$ cat config.mk
export PLATFORM = asap7
export DESIGN_NAME = rr_lock_arbiter
export DESIGN_NICKNAME = d
export VERILOG_FILES = /design/src/rtl/rr_lock_arbiter.sv
export SDC_FILE = /design/constraint.sdc
export NUM_CORES = 1
export LEC_CHECK = 0
export ABC_AREA = 1
export ABC_CLOCK_PERIOD_IN_PS = 430
export BUFFER_PORTS_ARGS = -buffer_cell BUFx2_ASAP7_75t_R
export CAP_MARGIN = 20
export CORE_ASPECT_RATIO = 1.1
export CORE_MARGIN = 1.5
export CORE_UTILIZATION = 26
export CORNER = WC
export DETAILED_ROUTE_END_ITERATION = 8
export PLACE_DENSITY = 0.51
export SYNTH_ARGS = -nofsm -noshare
export SYNTH_HDL_FRONTEND = slang
export SYNTH_SLANG_ARGS = --single-unit
export TNS_END_PERCENT = 50
$ cat constraint.sdc
# times in ps, capacitances in fF
create_clock -name clk -period 430 [get_ports clk]
set_input_delay 64.5 -clock clk [delete_from_list [all_inputs] [get_ports clk]]
set_output_delay 64.5 -clock clk [all_outputs]
set_load 0.5 [all_outputs]
$ cat src/rtl/rr_lock_arbiter.sv
// Round-robin arbiter with transaction locking: a grant stays with its owner until done,
// request drop, or a forced revoke after MAX_HOLD consecutive grant cycles.
module rr_lock_arbiter #(
    parameter int N        = 4,
    parameter int ID_W     = 2,
    parameter int MAX_HOLD = 16,
    parameter int HOLD_W   = 5
) (
    input  logic            clk,
    input  logic            reset,
    input  logic [N-1:0]    req,
    input  logic [N-1:0]    done,
    output logic [N-1:0]    gnt,
    output logic [ID_W-1:0] gnt_id,
    output logic            busy,
    output logic            timeout
);

    localparam logic [0:0] S_IDLE  = 1'b0;
    localparam logic [0:0] S_GRANT = 1'b1;

    logic [0:0]        state;
    logic [ID_W-1:0]   ptr;
    logic [HOLD_W-1:0] hold_cnt;
    logic              found;
    logic [ID_W-1:0]   win;
    logic              owner_done;
    logic              owner_gone;
    logic              hold_max;

    // Rotating search: first requester at or after ptr, wrapping around.
    always_comb begin
        found = 1'b0;
        win   = '0;
        for (int i = 0; i < N; i++) begin
            if (!found && req[(int'(ptr) + i) % N]) begin
                found = 1'b1;
                win   = ID_W'((int'(ptr) + i) % N);
            end
        end
    end

    assign owner_done = done[gnt_id];
    assign owner_gone = !req[gnt_id];
    assign hold_max   = (hold_cnt == HOLD_W'(MAX_HOLD));

    always_ff @(posedge clk) begin
        if (reset) begin
            state    <= S_IDLE;
            gnt      <= '0;
            gnt_id   <= '0;
            ptr      <= '0;
            hold_cnt <= '0;
            busy     <= 1'b0;
            timeout  <= 1'b0;
        end else begin
            timeout <= 1'b0;
            case (state)
                S_IDLE: begin
                    if (found) begin
                        state    <= S_GRANT;
                        gnt      <= {{(N-1){1'b0}}, 1'b1} << win;
                        gnt_id   <= win;
                        busy     <= 1'b1;
                        hold_cnt <= HOLD_W'(1);
                        ptr      <= (win == ID_W'(N - 1)) ? '0 : win + 1'b1;
                    end
                end
                S_GRANT: begin
                    // Owner's own done/request-drop take precedence over the hold-limit revoke.
                    if (owner_done || owner_gone || hold_max) begin
                        state    <= S_IDLE;
                        gnt      <= '0;
                        busy     <= 1'b0;
                        hold_cnt <= '0;
                        timeout  <= !owner_done && !owner_gone;
                    end else begin
                        hold_cnt <= hold_cnt + 1'b1;
                    end
                end
                default: begin
                    state <= S_IDLE;
                    gnt   <= '0;
                    busy  <= 1'b0;
                end
            endcase
        end
    end

endmodule

==> metrics.md <==
| Metric | Value |
|---|---|
| Synth top area share | `~24%` |
| Num rows | `32` |
| Clk slew on worst S/H paths | `~47 ps` |
| Distinct cells, synth | `28` |
| # IOs | `18` |
| Final setup margin | `-0.612 ps` |
| Area of the multi-input gates | `12.9 um^2` |
| Most used DFF post-synth | `DFFHQNx1` |
| Initial core utilization | `about 27%` |
| Vias in the first global route | `between 1000 and 1500` |
| Asr flop ratio synth | `0%` |
| IO Port Bufs | `17` |
| Net Sw Frac | `47.3%` |
| Mapped Area | `between 15 and 20 um^2` |
| Worst-Skew Late Latency | `between 60 and 70 ps` |
| Slowest cell delay on critical path | `about 97 ps` |
| GRT Resource Usage Total | `roughly 3.6%` |
| Fmax achieved | `around 2.3 GHz` |
| Chip height | `between 10 and 15 um` |
| Sequential fraction of design power | `21.4%` |
| Largest family of logic cells by synthesized area | `simple AND/OR/NAND/NOR gates` |
| Worst Path Required | `482 ps` |
| Top cells by instance count after synthesis | `NAND2x1 (27), INVx1 (19), DFFHQNx1 (16), OAI21x1 (16), NOR2x1 (13)` |
| Antenna cells | `0` |
| Pin count of the biggest net entering global routing | `11` |
| Synth area leaders | `DFFHQNx1 (24%), NAND2x1 (12%), OAI21x1 (9.7%)` |
| Failing checks | `setup timing` |
| Total CTS buffers | `3` |
| Vias per Instance | `~5.2` |
| Hold buffers post-CTS | `0` |
| Crit Path Class | `flip-flop to flip-flop` |
| Die Span X | `11.2 um` |
| Initial DRC Count | `22` |
| Slew HR | `around 72%` |
| Layout cell share with drive strength beyond 1 | `between 40% and 50%` |
| Slew Limit Fails | `0` |
| Nets | `approximately 210` |
| First-pass GRT wire length | `roughly 640 um` |
| Total of warnings raised by yosys | `1` |
| M3 WL | `between 200 and 250 um` |
| CTS Buffer Depth | `2` |
| Comb power frac | `a little over 70%` |
| Register area | `around 4.7 um^2` |
| H-tree levels | `1` |
| Fin crit share | `100%` |
| Critical Path Fanout Max | `8` |
| Crit path top cell by count | `NAND2x2` |
| M2 WL | `about 140 um` |
| Outcome | `finished, violations left` |
| Count leader, synth | `NAND2x1` |
| Wire length per cell | `about 1.4 um` |
| Lkg Pwr | `around 270 nW` |
| CTS sink count | `16` |
| Crit. End Element | `flip-flop` |
| Worst path slowest cell | `DFFHQNx1` |
| Post-synthesis sequential area ratio | `between 20% and 30%` |
| Fill cell count | `~370` |
| Yosys reg bits | `16` |
| Worst-margin pin slew | `~90 ps` |
| Final worst path period need | `about 430 ps` |
| Yosys top cell by area | `DFFHQNx1` |
| Clock root cell | `BUFx2` |
| CTS tree | `done` |
| Area fraction in compound gates after synthesis | `roughly 24%` |
| Vias after detailed routing | `1383` |
| DRT Wirelength | `roughly 370 um` |
| Worst VDD drop | `1.80 mV` |
| Post-DRT Antenna Nets | `0` |
| Post-DP HPWL | `slightly above 300 um` |
| Simple logic cell fraction of the synthesized area | `between 30% and 40%` |
| Worst-case clock skew | `~5.3 ps` |
| P_sw | `0.130 mW` |
| DR pass1 iterations | `2` |
| Pint | `around 0.14 mW` |
| Area growth syn-to-layout | `27.3%` |
| Crit path cell chain | `BUFx6f -> INVx8 -> NAND2x2 -> NAND2x2 -> BUFx6f -> NAND3x2 -> OAI21x1 -> NOR2x1 -> NAND2x2 -> INVx3 -> NAND2x2 -> INVx2 -> NOR2x2` |
| CP arrival | `between 400 and 500 ps` |
| CP startpoint kind | `flip-flop` |
| Syn Area/Cell | `between 0.1 and 0.15 um^2` |
| Post-synthesis xor/xnor area fraction | `under 10%` |
| Syn_nets | `approximately 170` |
| Cells after Synth | `around 160` |
| Full die area | `between 100 and 150 um^2` |
| Hold WC Path Type | `input port to flip-flop` |
| Core area | `roughly 70 um^2` |
| Gpl congestion | `0.493` |
| Hold Vio Cnt, Final | `0` |
| Power Total | `about 0.27 mW` |
| DRC Markers | `0` |
| Grt total ovfl | `0` |
| Min Hold Slack | `35.9 ps` |
| Power Density | `11200 mW/mm^2` |
| DR WL M4 | `about 11 um` |
| Clock group share of total power | `approximately 7.4%` |
| Final setup TNS | `-0.612 ps` |
| RSZ-0062 raised after global routing | `true` |
| Max-cap violations | `0` |
| Finish-stage setup viols | `1` |
| Adder-cell share of the synthesized area | `0%` |
[critical path, delay by kind of cell (launching register included)]
| kind | cells | cell delay [ps] |
|---|---|---|
| buffers and inverters | 5 | 132 |
| flip-flops | 1 | 97 |
| AND/OR/NAND/NOR | 7 | 159 |
| AO/OA/AOI/OAI | 1 | 24 |
[through the flow]
stage | cells | cell area, um^2 | util [%] | setup WS, ps
after global placement | 258 | 23.2 | 32.9 | -5.75
after global routing | 267 | 24.5 | 34.8 | -18.7
after CTS | 267 | 24.4 | 34.6 | -2.47
after floorplan | 162 | 19.3 | - | 4.10
after detailed placement | 258 | 23.2 | 32.9 | -7.78
final | 267 | 24.5 | 34.8 | -0.612
[cells in the final DEF, fill, tap and decap left out, types with 4 or more instances in the layout]
cell	instances
INVx1	19
AO21x1	4
NAND2x1	24
AOI21x1	12
AND2x2	7
OA21x2	5
NAND2x2	12
DFFHQNx1	16
NOR2x1	13
OAI21x1	16
AND3x1	4
BUFx2	39
OR3x1	4
[layer usage]
layer / global-route usage, % / vias up / part of all wire (%)
M7: 0 / - / 0
M6: 0 / 0 / 0
M5: 1.14 / 0 / 4.5
M4: 1.20 / 17 / 2.9
M3: 7.80 / 29 / 55
M2: 7.02 / 737 / 37
M1: - / 600 / -
[power by group through the flow]
stage	Combinational, mW	Clock [mW]	Sequential [mW]
final	0.195	0.0204	0.0588
after global routing	0.206	0.0223	0.0595
after CTS	0.196	0.0212	0.0589
after detailed placement	0.181	0	0.0603
after global placement	0.182	0	0.0604
after floorplan	0.148	0	0.0600
[timing repair]
action                                  4_1_cts  5_1_grt
resized for setup                             9        2
setup buffers                                 4        0
gates cloned                                  1        0
pin swaps                                    10        3
endpoints found under the setup margin        3        6
[registers in the layout, summed over array words and instances, names as in the netlist]
register	flops
hold_cnt	5
gnt	4
gnt_id	2
ptr	2
busy	1
state	1
timeout	1
[path summary, 6_finish.rpt]
| check | slack (ps) | depth (start not counted) | endpoint | from |
|---|---|---|---|---|
| worst min-delay path | 36 | 2 | busy | reset |
| worst min register to register | 92 | 3 | busy | busy |
| worst max register to register | -0.6 | 13 | ptr[1] | ptr[0] |
| worst max-delay path | -0.6 | 13 | ptr[1] | ptr[0] |
[cell families after synthesis]
kind of cell / Yosys count
AOI/OAI and AO/OA: 41
xor gates and xnor gates: 3
buffers and inverters: 29
DFF: 16
and+or+nand+nor: 73
[area by class of cell]
class / count / share of cell area (%)
clock buffers: 4 / 1.37
inverters: 24 / 5.12
multi-input cells: 117 / 52.6
flip-flops and latches: 16 / 19.0
well taps: 64 / 7.61
repair buffers: 42 / 14.3
No activity file was read; power rests on OpenSTA's default activity.
